[config.mk]
export PLATFORM = asap7
export DESIGN_NAME = dp_sequencer
export DESIGN_NICKNAME = d
export VERILOG_FILES = /design/src/rtl/seq_pkg.sv /design/src/rtl/seq_decoder.sv /design/src/rtl/dp_sequencer.sv
export SDC_FILE = /design/constraint.sdc
export NUM_CORES = 1
export LEC_CHECK = 0
export BUFFER_PORTS_ARGS = -buffer_cell BUFx2_ASAP7_75t_R
export CAP_MARGIN = 20
export CORE_MARGIN = 1
export CORE_UTILIZATION = 45
export CORNER = TC
export CTS_CLUSTER_DIAMETER = 20
export DETAILED_ROUTE_END_ITERATION = 12
export PLACE_DENSITY = 0.74
export SLEW_MARGIN = 5
export SYNTH_ARGS = -nofsm -noshare
export SYNTH_HDL_FRONTEND = slang
export SYNTH_HIERARCHICAL = 1
export SYNTH_MINIMUM_KEEP_SIZE = 0
export SYNTH_SLANG_ARGS = --single-unit
export TNS_END_PERCENT = 1
[constraint.sdc]
# times in ps, capacitances in fF
create_clock -name clk_seq -period 328 [get_ports clk_seq]
set_input_delay 16.4 -clock clk_seq [delete_from_list [all_inputs] [get_ports clk_seq]]
set_output_delay 16.4 -clock clk_seq [all_outputs]
set_load 0.5 [all_outputs]
[src/rtl/seq_pkg.sv]
`default_nettype none
// ============================================================================
// Module   : seq_pkg
// Brief    : Opcodes, FSM state codes and datapath control codes for the
//            accumulator-datapath sequencer.
// Revision : 1.0 - initial release
// ============================================================================
package seq_pkg;

    localparam logic [3:0] c_OP_NOP   = 4'h0;
    localparam logic [3:0] c_OP_LDA   = 4'h1;
    localparam logic [3:0] c_OP_STA   = 4'h2;
    localparam logic [3:0] c_OP_LDI   = 4'h3;
    localparam logic [3:0] c_OP_JMP   = 4'h4;
    localparam logic [3:0] c_OP_JZ    = 4'h5;
    localparam logic [3:0] c_OP_JP    = 4'h6;
    localparam logic [3:0] c_OP_ADD   = 4'h7;
    localparam logic [3:0] c_OP_SUB   = 4'h8;
    localparam logic [3:0] c_OP_AND   = 4'h9;
    localparam logic [3:0] c_OP_OR    = 4'hA;
    localparam logic [3:0] c_OP_NOT   = 4'hB;
    localparam logic [3:0] c_OP_INC   = 4'hC;
    localparam logic [3:0] c_OP_SHIFT = 4'hD;
    localparam logic [3:0] c_OP_IN    = 4'hE;
    localparam logic [3:0] c_OP_OUT   = 4'hF;

    typedef logic [2:0] state_t;
    localparam state_t c_ST_FETCH  = 3'd0;
    localparam state_t c_ST_DECODE = 3'd1;
    localparam state_t c_ST_FETCH2 = 3'd2;
    localparam state_t c_ST_EXEC   = 3'd3;
    localparam state_t c_ST_INWAIT = 3'd4;
    localparam state_t c_ST_HALT   = 3'd5;

    localparam logic [1:0] c_MUX_SHIFT = 2'b00;
    localparam logic [1:0] c_MUX_RF    = 2'b01;
    localparam logic [1:0] c_MUX_INPUT = 2'b10;
    localparam logic [1:0] c_MUX_IMM   = 2'b11;

    localparam logic [2:0] c_ALU_PASS = 3'b000;
    localparam logic [2:0] c_ALU_ADD  = 3'b001;
    localparam logic [2:0] c_ALU_SUB  = 3'b010;
    localparam logic [2:0] c_ALU_AND  = 3'b011;
    localparam logic [2:0] c_ALU_OR   = 3'b100;
    localparam logic [2:0] c_ALU_NOT  = 3'b101;
    localparam logic [2:0] c_ALU_INC  = 3'b110;
    localparam logic [2:0] c_ALU_DEC  = 3'b111;

    localparam logic [1:0] c_SHF_PASS = 2'b00;
    localparam logic [1:0] c_SHF_SHL  = 2'b01;
    localparam logic [1:0] c_SHF_SHR  = 2'b10;
    localparam logic [1:0] c_SHF_ROTR = 2'b11;

    typedef struct packed {
        logic [1:0] muxsel;
        logic       accwr;
        logic       rfwr;
        logic       outen;
        logic [2:0] rfaddr;
        logic [2:0] alusel;
        logic [1:0] shiftsel;
        logic       in_ready;
    } ctrl_t;

    // Opcodes carrying an immediate byte that is fetched into IMR.
    function automatic logic is_two_byte(input logic [3:0] op);
        return (op == c_OP_LDI) || (op == c_OP_JMP) ||
               (op == c_OP_JZ)  || (op == c_OP_JP);
    endfunction

endpackage
`default_nettype wire

[src/rtl/seq_decoder.sv]
`default_nettype none
// ============================================================================
// Module   : seq_decoder
// Brief    : Combinational control-word decode from FSM state and IR.
// Revision : 1.0 - initial release
// ============================================================================
module seq_decoder
    import seq_pkg::*;
(
    input  state_t     i_state,
    input  logic [7:0] i_ir,
    input  logic       i_in_valid,
    output ctrl_t      o_ctrl,
    output logic       o_two_byte
);

    logic [3:0] w_op;
    logic       w_var;

    assign w_op       = i_ir[7:4];
    assign w_var      = i_ir[3];
    assign o_two_byte = is_two_byte(w_op);

    always_comb begin
        o_ctrl = '0;
        if (i_state == c_ST_EXEC) begin
            case (w_op)
                c_OP_LDA: begin
                    o_ctrl.muxsel = c_MUX_RF;
                    o_ctrl.accwr  = 1'b1;
                    o_ctrl.rfaddr = i_ir[2:0];
                end
                c_OP_STA: begin
                    o_ctrl.rfwr   = 1'b1;
                    o_ctrl.rfaddr = i_ir[2:0];
                end
                c_OP_LDI: begin
                    o_ctrl.muxsel = c_MUX_IMM;
                    o_ctrl.accwr  = 1'b1;
                end
                c_OP_ADD: begin
                    o_ctrl.alusel = c_ALU_ADD;
                    o_ctrl.accwr  = 1'b1;
                    o_ctrl.rfaddr = i_ir[2:0];
                end
                c_OP_SUB: begin
                    o_ctrl.alusel = c_ALU_SUB;
                    o_ctrl.accwr  = 1'b1;
                    o_ctrl.rfaddr = i_ir[2:0];
                end
                c_OP_AND: begin
                    o_ctrl.alusel = c_ALU_AND;
                    o_ctrl.accwr  = 1'b1;
                    o_ctrl.rfaddr = i_ir[2:0];
                end
                c_OP_OR: begin
                    o_ctrl.alusel = c_ALU_OR;
                    o_ctrl.accwr  = 1'b1;
                    o_ctrl.rfaddr = i_ir[2:0];
                end
                c_OP_NOT: begin
                    o_ctrl.alusel = c_ALU_NOT;
                    o_ctrl.accwr  = 1'b1;
                end
                c_OP_INC: begin
                    o_ctrl.alusel = w_var ? c_ALU_DEC : c_ALU_INC;
                    o_ctrl.accwr  = 1'b1;
                end
                c_OP_SHIFT: begin
                    o_ctrl.shiftsel = i_ir[1:0];
                    o_ctrl.accwr    = 1'b1;
                end
                c_OP_OUT: begin
                    o_ctrl.outen = ~w_var;
                end
                // JZ/JP leave the word at zero so the mux presents A to the flags.
                default: ;
            endcase
        end else if (i_state == c_ST_INWAIT) begin
            o_ctrl.muxsel   = c_MUX_INPUT;
            o_ctrl.accwr    = i_in_valid;
            o_ctrl.in_ready = i_in_valid;
        end
    end

endmodule
`default_nettype wire

[src/rtl/dp_sequencer.sv]
`default_nettype none
// ============================================================================
// Module   : dp_sequencer
// Brief    : Fetch/decode/execute FSM sequencing the 8-bit accumulator datapath.
// Revision : 1.0 - initial release
// ============================================================================
module dp_sequencer
    import seq_pkg::*;
#(
    parameter int PC_W = 8
) (
    input  logic            clk_seq,
    input  logic            rst_n_seq,
    input  logic            run_seq,
    output logic [PC_W-1:0] pc_seq,
    input  logic [7:0]      instr_seq,
    input  logic            in_valid_seq,
    output logic            in_ready_seq,
    input  logic            zero_dp,
    input  logic            positive_dp,
    output logic [1:0]      muxsel_dp,
    output logic [7:0]      imm_dp,
    output logic            accwr_dp,
    output logic            rfwr_dp,
    output logic            outen_dp,
    output logic [2:0]      rfaddr_dp,
    output logic [2:0]      alusel_dp,
    output logic [1:0]      shiftsel_dp,
    output logic            halted_seq
);

    localparam logic [PC_W-1:0] c_PC_ONE = {{(PC_W-1){1'b0}}, 1'b1};

    state_t          r_state;
    state_t          w_state_nxt;
    logic [PC_W-1:0] r_pc;
    logic [PC_W-1:0] w_pc_nxt;
    logic [PC_W-1:0] w_target;
    logic [7:0]      r_ir;
    logic [7:0]      r_imr;
    logic            w_ir_ld;
    logic            w_imr_ld;
    logic [3:0]      w_op;
    logic            w_two_byte;
    ctrl_t           w_ctrl;

    assign w_op     = r_ir[7:4];
    assign w_target = r_imr[PC_W-1:0];

    seq_decoder u_decoder (
        .i_state    (r_state),
        .i_ir       (r_ir),
        .i_in_valid (in_valid_seq),
        .o_ctrl     (w_ctrl),
        .o_two_byte (w_two_byte)
    );

    always_ff @(posedge clk_seq or negedge rst_n_seq) begin
        if (!rst_n_seq) begin
            r_state <= c_ST_FETCH;
            r_pc    <= '0;
            r_ir    <= '0;
            r_imr   <= '0;
        end else begin
            r_state <= w_state_nxt;
            r_pc    <= w_pc_nxt;
            if (w_ir_ld) begin
                r_ir <= instr_seq;
            end
            if (w_imr_ld) begin
                r_imr <= instr_seq;
            end
        end
    end

    always_comb begin
        w_state_nxt = r_state;
        w_pc_nxt    = r_pc;
        w_ir_ld     = 1'b0;
        w_imr_ld    = 1'b0;
        case (r_state)
            c_ST_FETCH: begin
                if (run_seq) begin
                    w_ir_ld     = 1'b1;
                    w_pc_nxt    = r_pc + c_PC_ONE;
                    w_state_nxt = c_ST_DECODE;
                end
            end
            c_ST_DECODE: begin
                if (w_two_byte) begin
                    w_state_nxt = c_ST_FETCH2;
                end else if (w_op == c_OP_IN) begin
                    w_state_nxt = c_ST_INWAIT;
                end else if ((w_op == c_OP_OUT) && r_ir[3]) begin
                    w_state_nxt = c_ST_HALT;
                end else begin
                    w_state_nxt = c_ST_EXEC;
                end
            end
            c_ST_FETCH2: begin
                w_imr_ld    = 1'b1;
                w_pc_nxt    = r_pc + c_PC_ONE;
                w_state_nxt = c_ST_EXEC;
            end
            c_ST_EXEC: begin
                w_state_nxt = c_ST_FETCH;
                // Flags reflect A here because the exec word routes A through the mux.
                if ((w_op == c_OP_JMP) ||
                    ((w_op == c_OP_JZ) && zero_dp) ||
                    ((w_op == c_OP_JP) && positive_dp)) begin
                    w_pc_nxt = w_target;
                end
            end
            c_ST_INWAIT: begin
                if (in_valid_seq) begin
                    w_state_nxt = c_ST_FETCH;
                end
            end
            c_ST_HALT: ;
            default: w_state_nxt = c_ST_FETCH;
        endcase
    end

    assign pc_seq       = r_pc;
    assign imm_dp       = r_imr;
    assign muxsel_dp    = w_ctrl.muxsel;
    assign accwr_dp     = w_ctrl.accwr;
    assign rfwr_dp      = w_ctrl.rfwr;
    assign outen_dp     = w_ctrl.outen;
    assign rfaddr_dp    = w_ctrl.rfaddr;
    assign alusel_dp    = w_ctrl.alusel;
    assign shiftsel_dp  = w_ctrl.shiftsel;
    assign in_ready_seq = w_ctrl.in_ready;
    assign halted_seq   = (r_state == c_ST_HALT);

endmodule
`default_nettype wire
==> After elaboration in Yosys (flattened, before gate mapping) <==
Index checks and enable logic that the tools add are counted.
{ "word_totals": {"out_inout_bits": 31, "ff_bits": 27} }
{ "op_classes": {"n_mux": 25, "bitwise_logic": 2, "add_sub_neg": 1, "n_eq_ne": 23, "reduce_logical": 14} }
{ "ops": {"columns": ["operator", "count"], "rows": [
  ["== test 4 bit, second input constant", 8],
  ["2-to-1 mux 3 bit", 8],
  ["one-hot mux 8 bit (3 select lines)", 1],
  ["one-hot mux 3 bit (6 select lines)", 1],
  ["== test 4 x 3 -> 1 bit, second input constant", 4],
  ["2-to-1 mux 8 bit", 2],
  ["one-hot mux 3 bit (5 select lines)", 1],
  ["2-to-1 mux 10 bit", 1],
  ["2-to-1 mux 1 bit", 9],
  ["OR reduction 9 bit", 1],
  ["adder 8 x 1 -> 8 bit, second input constant", 1],
  ["== test 4 x 2 -> 1 bit, second input constant", 2],
  ["== test 3 x 2 -> 1 bit, second input constant", 2],
  ["== test 3 bit, second input constant", 2],
  ["inequality test 2 bit, second input constant", 3],
  ["AND reduction 3 bit", 2],
  ["OR reduction 6 bit", 1],
  ["logical OR 1 bit", 5],
  ["== test 4 x 1 -> 1 bit, second input constant", 1],
  ["one-hot mux 2 bit (2 select lines)", 1],
  ["== test 3 x 1 -> 1 bit, second input constant", 1],
  ["logical AND 1 bit", 3],
  ["zero test 3 bit", 1],
  ["nonzero test 3 bit", 1],
  ["other kinds (2)", 3]
]} }

==> Longest topological paths before layout <==
Gate-level depths: netlist of run 1.
{ "depth": {"word_depth": 6, "ltp_mapped": 9} }

==> Modules after synthesis <==
Netlist of run 1, hierarchy kept.
{ "by_module_without_submodules": {"columns": ["module", "instances", "cells_each", "area_each_um2", "seq_area_each_um2"], "rows": [
  ["dp_sequencer", 1, 164, 22.818, 10.235],
  ["seq_decoder", 1, 46, 4.651, 0.000]
]} }

==> Least setup slack after synthesis of run 1 <==
No wires, ideal clock.
{ "synth_timing": {"path_kind": "register to register", "start": "register r_ir[4]", "end": "register r_state[0]", "path_stages_with_launch": 10, "setup_ps": 19.0, "required_time_ps": 309.0, "setup_slack_ps": 55.0, "period_less_slack_ps": 273.0, "arrival_time_ps": 254.0, "path_cell_list": "DFFASRHQNx1 -> INVx1 -> BUFx6f -> AND2x4 -> XNOR2x2 -> AND2x2 -> INVx1 -> OA21x2 -> OA211x2 -> AO21x1"} }
{ "synth_via": {"elab_chain_len": 6, "elab_cells_between_ends": 11, "cone_classes": "eq/ne: 5; mux: 3; reduce/logical: 3"} }
{ "synth_lines": {"columns": ["element", "line", "rtl"], "rows": [
  ["from (decl)", "dp_sequencer.sv:39", "logic [7:0] r_ir;"],
  ["from (signal assigned)", "dp_sequencer.sv:68", "r_ir <= instr_seq;"],
  ["== test 4 x 2 -> 1 bit or == test 4 x 3 -> 1 bit (tied branches)", "seq_pkg.sv:67", "return (op == c_OP_LDI) || (op == c_OP_JMP) ||"],
  ["logical OR 1 bit (2 in a row)", "seq_pkg.sv:67", null],
  ["logical OR 1 bit (*)", "seq_pkg.sv:68", "(op == c_OP_JZ) || (op == c_OP_JP);"],
  ["named net w_two_byte", "dp_sequencer.sv:44", "logic w_two_byte;"],
  ["2-to-1 mux 3 bit (*)", "dp_sequencer.sv:90", "if (w_two_byte) begin"],
  ["one-hot mux 3 bit (5 select lines) (*)", "dp_sequencer.sv:81", "case (r_state)"],
  ["to (signal assigned)", "dp_sequencer.sv:60", "r_state <= c_ST_FETCH;"],
  ["to (signal assigned)", "dp_sequencer.sv:65", "r_state <= w_state_nxt;"],
  ["to (decl)", "dp_sequencer.sv:34", "state_t r_state;"]
]} }
The timed path passes the listed nets; every way through them passes the cells marked *.
A chain may end at the register's enable or synchronous reset.

==> Worst setup path in the final report of run 1 <==
{ "layout_timing": {"start": "register r_ir[4]", "end": "output port rfaddr_dp[2]"} }
{ "layout_via": {"elab_chain_len": 4, "elab_cells_between_ends": 9, "cone_classes": "eq/ne: 6; mux: 2; reduce/logical: 1"} }
{ "layout_lines": {"columns": ["element", "line", "rtl"], "rows": [
  ["== test 4 x 2 -> 1 bit (tied with other cells)", "seq_decoder.sv:27", "case (w_op)"],
  ["OR reduction 6 bit (no line) (*)", null, null],
  ["2-to-1 mux 3 bit (*)", "seq_decoder.sv:27", null],
  ["2-to-1 mux 10 bit (*)", "seq_decoder.sv:26", "if (i_state == c_ST_EXEC) begin"],
  ["to (decl)", "dp_sequencer.sv:26", "output logic [2:0] rfaddr_dp,"]
]} }
Mark *: on every way between the ends. The rest lies on a longest branch, timed or not.

==> metrics.txt, run 1 <==
CTS root buffer=BUFx2; Mapped Area=27.5 um^2; final worst slack=16.6 ps; CP max FO=11; combinational share of power=62.9%; Critical Path AT=295 ps; post-place setup slack=57.6 ps; Die Ht=9.81 um; core area=58.8 um^2; final hold vios=0; leakage power=24.4 nW; net switching power=0.000296 W; Critical Path Source Type=register; Worst IR Drop VDD=5010 uV; Die X=9.81 um; Fin Clk Skew=4.22 ps; Least-Margin Pin Slew=142 ps; crit share post-route=94.9%; total negative slack=0 ps; drt first pass iters=4; crit end category=primary output; ys async rst share=100%; clock input transition at the sequential cells of the worst setup and hold paths=46 ps; share of cells above drive strength 1=42.1%; Total GRT Usage=7.59%; CTS tree=done; final RePlAce weighted congestion=0.569; Post-synth top flop=DFFASRHQNx1; Port Buffer Count=44; max cap viols=0; worst path bufs/invs=3; RSZ-0062 raised after global routing=no; row count=28; DRC=0; Yosys reg bits=27; Syn Area/Cell=0.131 um^2; vias in the first global route=2129; I/O pins=45; Cell Pwr Density=20100 nW/um^2; Ys Warns=33; Hold WC Path Type=in -> reg; post-synthesis cell count=210; Layout area overhead=25.8%; WS Path Type=reg -> out; hold slack=2.49 ps; cell family with most CP delay=flip-flops; total power after layout=0.000695 W; nets=312; status=completed; Overflow after GRT=0; Final min period=311 ps; Yosys cell types=36; drt first-iter violations=68; Slew headroom=55.8%; CP max-delay cell=DFFASRHQNx1; Starting Density=46.7%; post-synthesis sequential area ratio=37.3%; CTS sink count=27; Die Area=96.3 um^2; pin count of the biggest net entering global routing=28; worst path required time=312 ps; Slew Limit Fails=0; DP Wirelength=436 um; Reg2Reg Setup Slack=58 ps; Vias/cell=6.46; Largest stage delay, worst path=75 ps; Antenna diodes=0; final setup fails=0; P_int=0.000400 W; fmax=3210 MHz; total CTS buffers=3; register share of total power=29.5%; Post-Route WL=591 um; Antenna Nets Post-Route=0; Clk pwr share=7.5%; # H-tree levels=1; DR WL/cell=1.67 um; crit-path cells=INVx1 > BUFx3 > OR2x2 > AO32x1 > OA211x2 > BUFx2; Clock Latency Late Sink=51 ps; clk buf depth=2; vias=2281; Sw Share=42.5%; first-pass GRT wire length=967 um
## final cells by class
class	count	area (um^2)
fillers	332	24.2
multi-input cells	133	14.1
flip-flops and latches	27	10.2
repair buffers	72	5.38
well taps	56	1.63
inverters	34	1.57
tie cells	27	1.18
clock buffers	4	0.423
## layout by cell type, fill, tap and decap left out, drive strengths merged, types with 4 or more instances in the layout
| cell | Yosys | final |
|---|---|---|
| AND2 | 10 | 10 |
| AND3 | 11 | 11 |
| AO21 | 25 | 25 |
| AO22 | 4 | 4 |
| AO32 | 5 | 5 |
| AOI22 | 4 | 4 |
| BUF | 15 | 76 |
| DFFASRHQN | 27 | 27 |
| INV | 34 | 34 |
| NOR2 | 22 | 22 |
| OA21 | 8 | 8 |
| OA211 | 7 | 7 |
| OR4 | 8 | 8 |
| TIEHI | 1 | 27 |
## stage by stage
step / std cells / util (%) / cell area (um^2)
floorplan: 236 / - / 28.6
global placement: 327 / 55.2 / 32.5
detailed placement: 327 / 55.2 / 32.5
CTS: 350 / 58.3 / 34.3
global route: 353 / 58.8 / 34.6
finish: 353 / 58.8 / 34.6
## final timing paths
check	startpoint	end	cells past startpoint
setup / recovery	r_ir[4]	rfaddr_dp[2]	6
max in group asynchronous	rst_n_seq	r_state[1]	3
setup reg to reg	r_ir[5]	r_state[0]	8
min in group asynchronous	rst_n_seq	pc_seq[7]	3
hold reg to reg	pc_seq[6]	pc_seq[6]	1
hold / removal	run_seq	r_state[0]	3
## power by group through the flow
stage | clock network [W] | logic [W] | registers [W]
after floorplan | 0 | 0.000380 | 0.000200
after global placement | 0 | 0.000413 | 0.000216
after detailed placement | 0 | 0.000416 | 0.000216
after CTS | 0.0000521 | 0.000429 | 0.000207
after global routing | 0.0000550 | 0.000460 | 0.000209
final | 0.0000522 | 0.000438 | 0.000205
## kinds of logic (layout without fill, tap and decap cells)
| group | count (synthesis) | in the layout | synth area share [%] |
|---|---|---|---|
| AO/OA/AOI/OAI | 63 | 63 | 26.1 |
| XOR/XNOR | 2 | 2 | 1.17 |
| buffers and inverters | 49 | 110 | 11.1 |
| flip-flops | 27 | 27 | 37.3 |
| other | 1 | 27 | 0.159 |
| AND/OR/NAND/NOR | 68 | 68 | 24.2 |
## worst reg2reg max path, delay by kind of cell (launching register included)
kind,cells,stage delay [ps]
flops,1,85
xor+xnor,1,34
simple gates,2,45
buf+inv,2,33
compound gates,3,62
## state kept, by name, summed over array words and instances, names as in the netlist
name and count:
r_ir 8, r_state 3, imm_dp 8, pc_seq 8
## timing repair
item | in CTS | in global routing
resized for setup | 0 | 1
endpoints found under the setup margin | 2 | 4
hold endpoints to repair | 43 | 1
setup buffers | 1 | 2
pin swaps | 0 | 0
hold buffers | 18 | 1
## per-layer routing
layer | share of wire [%] | vias to the layer above | global-route usage [%] | wire length [um]
M7 | 0 | - | 0 | 0
M6 | 0 | 0 | 0 | 0
M1 | - | 870 | - | -
M4 | 8.3 | 34 | 1.51 | 49
M3 | 52 | 152 | 16.2 | 306
M2 | 36 | 1225 | 16.2 | 210
M5 | 4.1 | 0 | 2.66 | 24
## Yosys cell counts (2+ instances only)
library cell | n | share of area (%)
AOI211x1 | 2 | 1.3
OR4x1 | 3 | 1.1
AO21x1 | 25 | 8.0
OR2x2 | 3 | 0.96
BUFx3 | 5 | 1.6
BUFx6f | 4 | 2.1
AOI21x1 | 3 | 1.3
OA211x2 | 7 | 3.0
DFFASRHQNx1 | 27 | 37
AND2x2 | 9 | 2.9
OA22x2 | 2 | 1.1
AND4x1 | 3 | 1.1
AND3x1 | 11 | 3.5
NOR2x1 | 22 | 7.0
INVx2 | 2 | 0.42
OA21x2 | 8 | 3.0
AO32x1 | 5 | 2.1
XNOR2x2 | 2 | 1.2
NAND2x1 | 3 | 0.96
OR4x2 | 5 | 2.1
AOI22x1 | 4 | 2.1
INVx1 | 31 | 4.9
AO22x2 | 4 | 2.1
BUFx2 | 5 | 1.3
OR3x1 | 2 | 0.64
AND5x1 | 3 | 1.3
Note: power is estimated with default switching activity, not from simulation.
==> inputs of run 2 (changes only) <==
==> constraint.sdc (replaced) <==
# times in ps, capacitances in fF
create_clock -name clk_seq -period 328 [get_ports clk_seq]
set_input_delay 65.6 -clock clk_seq [delete_from_list [all_inputs] [get_ports clk_seq]]
set_output_delay 65.6 -clock clk_seq [all_outputs]
set_load 0.5 [all_outputs]
==> metrics.txt, run 2 (synthesized netlist as in run 1, its figures left out) <==
status=complete, but fails checks; failing checks=negative setup slack; WS Path Type=reg -> out; final worst slack=-0.884 ps (-17.5 ps); Antenna Nets Post-Route=0 (unchanged); most frequent cells in the layout=45 x BUFx2, 27 x DFFASRHQNx1, 27 x TIEHIx1, 26 x INVx1, 25 x AO21x1; total negative slack=-1.10 ps (-1.10 ps); clock input transition at the sequential cells of the worst setup and hold paths=46 ps (about the same); hold slack=24.7 ps (+22.2 ps); first-pass GRT wire length=930 um (-3.8%); row count=28 (unchanged); CTS sink count=27 (unchanged); Port Buffer Count=44 (unchanged); core area=58.8 um^2 (unchanged); crit share post-route=100% (+5.3 points); Worst R2R Path Depth=5 (-3); pin count of the biggest net entering global routing=28 (unchanged); Reg2Reg Setup Slack=46 ps (-12 ps); clk buf depth=2 (unchanged); crit end category=primary output; Slew Limit Fails=0 (unchanged); Starting Density=46.7% (unchanged); Layout area overhead=24.2%; most common cell after layout, fill and taps aside=BUFx2; CTS tree=done; Critical Path Source Type=register; Final min period=329 ps (+17.5 ps); CP max FO=8 (-3); CTS root buffer=BUFx2; Total GRT Usage=7.31% (-0.28 points); Fin Clk Skew=4.79 ps (+0.579 ps); RR Startpoint=r_ir[5]; Overflow after GRT=0 (unchanged); vias=2218 (-2.8%); I/O pins=45 (unchanged); Post-Route WL=570 um (-3.6%); fmax=3040 MHz (-5.3%); Die X=9.81 um (unchanged); final std cells w/o fill=341 (-3.4%); post-place setup slack=35.0 ps (-22.7 ps); total CTS buffers=3 (unchanged); Cell Pwr Density=20700 nW/um^2 (+3.0%); Clock Latency Late Sink=51 ps (about the same); max cap viols=0 (unchanged); nets=300 (-3.8%); wire length on M2=207 um (-1.4%); Placed Cells=328 (+0.31%); Vias/cell=6.50 (+0.66%); Antenna diodes=0 (unchanged); share of cells above drive strength 1=41.8% (-0.33 points); Die Ht=9.81 um (unchanged); routed length on M4=54 um (+10%); leakage power=24.3 nW (-0.42%); cts hold-fix bufs=0 (-18); reg2reg end=pc_seq[5]; RSZ-0062 raised after global routing=yes; drt first-iter violations=30 (-56%); Hold WC Path Type=in -> async; Least-Margin Pin Slew=141 ps (-1.02 ps); Critical Path AT=263 ps (-32 ps); Die Area=96.3 um^2 (unchanged); final setup fails=2 (+2); final RePlAce weighted congestion=0.560 (-1.6%); # H-tree levels=1 (unchanged); DR WL/cell=1.67 um (-0.16%); Slew headroom=56.1% (+0.32 points); vias in the first global route=2024 (-4.9%); M3 WL=288 um (-5.9%); Worst IR Drop VDD=4720 uV (-5.8%); worst path required time=262 ps (-49 ps); drt first pass iters=3 (-1); DP Wirelength=431 um (-1.2%); DRC=0 (unchanged); final hold vios=0 (unchanged)
run 2: cell type report:
class / instances / area [um^2]
Clock buffer: 4 / 0.292
Sequential cell: 27 / 10.2
Inverter: 34 / 1.65
Fill cell: 345 / 24.7
Timing Repair Buffer: 60 / 4.71
Tie cell: 27 / 1.18
Multi-Input combinational cell: 133 / 14.4
Tap cell: 56 / 1.63
run 2: critical path, stage by stage, from the launching register on:
cell,delay (ps)
DFFASRHQNx1,72
INVx2,22
OR2x2,29
AO32x1,35
OA211x2,33
BUFx3,19
run 2: worst max-delay path by stage:
stage	from	end	slack (ps)	cells past startpoint
floorplan	r_state[2]	shiftsel_dp[1]	45	6
detailed placement	r_ir[4]	rfaddr_dp[1]	35	5
global route	r_ir[7]	rfaddr_dp[1]	-10	5
global placement	r_ir[4]	rfaddr_dp[2]	39	5
finish	r_ir[7]	rfaddr_dp[1]	-0.9	5
CTS	r_ir[7]	rfaddr_dp[1]	-0.3	5
run 2: per-layer routing:
metal | track usage [%] | up-vias | part of all wire, %
M1 | - | 846 | -
M2 | 17.0 | 1178 | 36
M3 | 14.5 | 161 | 51
M4 | 1.55 | 33 | 9.5
M5 | 2.53 | 0 | 3.7
M6 | 0 | 0 | 0
M7 | 0 | - | 0
run 2: what timing repair did:
item                                    CTS  global route
resized for setup                         7             6
setup buffers                             8             1
pin swaps                                 0             6
endpoints found under the setup margin   12             7
run 2: where the power goes:
part	total [W]	switching (W)	leakage, nW	internal (W)
clock	0.0000416	0.0000291	0.273	0.0000125
combinational	0.000465	0.000233	19.4	0.000232
sequential	0.000201	0.0000403	4.64	0.000160
total	0.000708	0.000302	24.3	0.000405
run 2: metrics by stage:
step / area [um^2] / utilization (%) / power [W]
after floorplan: 28.6 / - / 0.000580
after global placement: 32.6 / 55.4 / 0.000630
after detailed placement: 32.6 / 55.4 / 0.000634
after CTS: 33.7 / 57.4 / 0.000699
after global routing: 34.1 / 58.0 / 0.000736
final: 34.1 / 58.0 / 0.000708
==> inputs of run 3 (changes only) <==
Settings changed: PLACE_DENSITY 0.74 to 0.75, SYNTH_HIERARCHICAL 1 to not set, SYNTH_MINIMUM_KEEP_SIZE 0 to not set.
==> metrics.txt, run 3 <==
DRC=0 (unchanged); Hold WC Path Type=in -> async; final RePlAce weighted congestion=0.562 (+0.32%); Critical Path AT=282 ps (+19 ps); Cell Pwr Density=20700 nW/um^2 (-0.39%); CTS root buffer=BUFx2; total CTS buffers=3 (unchanged); Synth top cells by count=31 x AO21x1, 27 x DFFASRHQNx1, 26 x INVx1; max cap viols=0 (unchanged); vias in the first global route=1896 (-6.3%); cts hold-fix bufs=0 (unchanged); worst path bufs/invs=1 (-1); WS Path Type=reg -> out; I/O pins=45 (unchanged); nets=286 (-4.7%); Ys Warns=1 (-97%); # H-tree levels=1 (unchanged); leakage power=22.9 nW (-5.8%); CP max-delay cell=DFFASRHQNx1; crit share post-route=106% (+5.8 points); drt first-iter violations=46 (+53%); Largest stage delay, worst path=91 ps (+19 ps); Yosys cell types=24 (-33%); clk buf depth=2 (unchanged); post-synthesis sequential area ratio=41.5% (+4.3 points); Yosys reg bits=27 (unchanged); share of cells above drive strength 1=33.6% (-8.2 points); Area contributors post-synth=DFFASRHQNx1 42%, AO21x1 11%, NOR2x1 8.9%, INVx1 4.6%, OA21x2 4.6%; Fin Clk Skew=6.62 ps (+1.82 ps); ys async rst share=100% (unchanged); register share of total power=32.7% (+4.3 points); cell family with most CP delay=flip-flops; fmax=2880 MHz (-5.4%); DP Wirelength=407 um (-5.5%); Die Area=88.3 um^2 (-8.2%); post-synthesis cell count=194 (-7.6%); Slew Limit Fails=0 (unchanged); Syn Area/Cell=0.127 um^2 (-2.9%); pin count of the biggest net entering global routing=28 (unchanged); core area=53.5 um^2 (-8.9%); Sw Share=42.4% (-0.33 points); Slew headroom=55.2% (-0.89 points); drt first pass iters=3 (unchanged); final setup fails=6 (+4); Critical Path Source Type=register; most common cell after layout, fill and taps aside=BUFx2; share of the synthesized area in the top cell type=41.5% (+4.3 points); first-pass GRT wire length=855 um (-8.1%); RSZ-0062 raised after global routing=yes; CTS sink count=27 (unchanged); Final min period=348 ps (+18.9 ps); Die X=9.40 um (-4.2%); row count=27 (-3.6%); most frequent cells in the layout=41 x BUFx2, 30 x AO21x1, 27 x DFFASRHQNx1, 27 x TIEHIx1; Post-Route WL=524 um (-8.1%); Vias/cell=6.11 (-6.1%); status=complete, but fails checks; Total GRT Usage=7.58% (+0.27 points); Sequential Area=10.2 um^2 (unchanged); leading area contributor after synthesis=DFFASRHQNx1; final worst slack=-19.8 ps (-18.9 ps); vias=1985 (-11%); P_int=0.000375 W (-7.5%); net switching power=0.000276 W (-8.7%); Clk pwr share=7.0% (+1.1 points); worst path required time=262 ps (about the same); crit-path cells=OR2x2 > OR3x1 > AO21x2 > NOR2x1 > BUFx3; combinational share of power=60.4% (-5.3 points); Port Buffer Count=44 (unchanged); Worst IR Drop VDD=3810 uV (-19%); failing checks=negative setup slack; Antenna diodes=0 (unchanged); Overflow after GRT=0 (unchanged); crit end category=primary output; Least-Margin Pin Slew=143 ps (+2.84 ps); Post-synth top flop=DFFASRHQNx1; cell with the most instances after synthesis=AO21x1; Layout area overhead=27.9%; total negative slack=-95.3 ps (-94.2 ps); Die Ht=9.40 um (-4.2%); Antenna Nets Post-Route=0 (unchanged); Starting Density=46.0% (-0.70 points); Clock Latency Late Sink=56 ps (+4 ps); Mapped Area=24.6 um^2 (-10%); Multi-input gate area=12.2 um^2 (-15%); FILL cells=319 (-7.5%); CP max FO=7 (-1); DR WL/cell=1.61 um (-3.5%); clock input transition at the sequential cells of the worst setup and hold paths=53 ps (+7 ps); CTS tree=done; final hold vios=0 (unchanged); Core Util, Final=58.9% (+0.82 points); hold slack=19.2 ps (-5.52 ps)
run 3: power groups by stage:
stage	clock network [W]	logic, W	registers (W)
finish	0.0000453	0.000393	0.000213
floorplan	0	0.000307	0.000208
detailed placement	0	0.000371	0.000218
global placement	0	0.000368	0.000218
CTS	0.0000455	0.000393	0.000212
global route	0.0000487	0.000413	0.000217
run 3: routing by layer:
| metal | vias to the layer above | routed length [um] | track usage (%) |
|---|---|---|---|
| M6 | 0 | 0 | 0 |
| M4 | 31 | 49 | 2.24 |
| M5 | 0 | 24 | 2.87 |
| M3 | 124 | 262 | 15.2 |
| M1 | 785 | - | - |
| M2 | 1045 | 188 | 16.6 |
| M7 | - | 0 | 0 |
run 3: cell type report:
type	count	share of cell area, %
clock buffer	3	0.694
clock inverter	1	0.370
inverter	26	3.66
multi-input combinational	127	38.8
sequential	27	32.5
tap	54	5.00
tie	27	3.75
timing repair buffer	60	15.3
run 3: final timing paths:
kind                         startpoint            to  slack, ps  depth (start not counted)
setup / recovery                r_ir[4]  rfaddr_dp[1]        -20                          5
hold reg to reg               pc_seq[5]     pc_seq[5]         57                          1
max in group asynchronous     rst_n_seq    r_state[0]        278                          1
setup reg to reg                r_ir[4]     pc_seq[0]         16                          6
hold / removal                rst_n_seq     imm_dp[1]         19                          1
min in group clk_seq       instr_seq[0]       r_ir[0]         23                          2
run 3: cells by family (layout without fill, tap and decap cells):
group	count (synthesis)	in the layout	share of synthesized area [%]
other	1	27	0.178
AOI/OAI and AO/OA	58	58	23.6
buffers and inverters	39	90	9.23
and+or+nand+nor	69	69	25.4
DFF	27	27	41.5
run 3: timing repair:
action	4_1_cts	5_1_grt
pin swaps	2	0
cloned	0	0
setup buffers	5	0
gates resized for setup	11	2
endpoints found under the setup margin	10	11
run 3: per-stage QoR:
step | area, um^2 | power, W | setup slack (ps) | cells
after detailed placement | 30.4 | 0.000589 | 32.7 | 316
after global placement | 30.4 | 0.000585 | 35.6 | 316
after global routing | 31.5 | 0.000679 | -26.0 | 325
after CTS | 31.4 | 0.000651 | -15.5 | 325
final | 31.5 | 0.000651 | -19.8 | 325
after floorplan | 25.8 | 0.000515 | 25.1 | 220
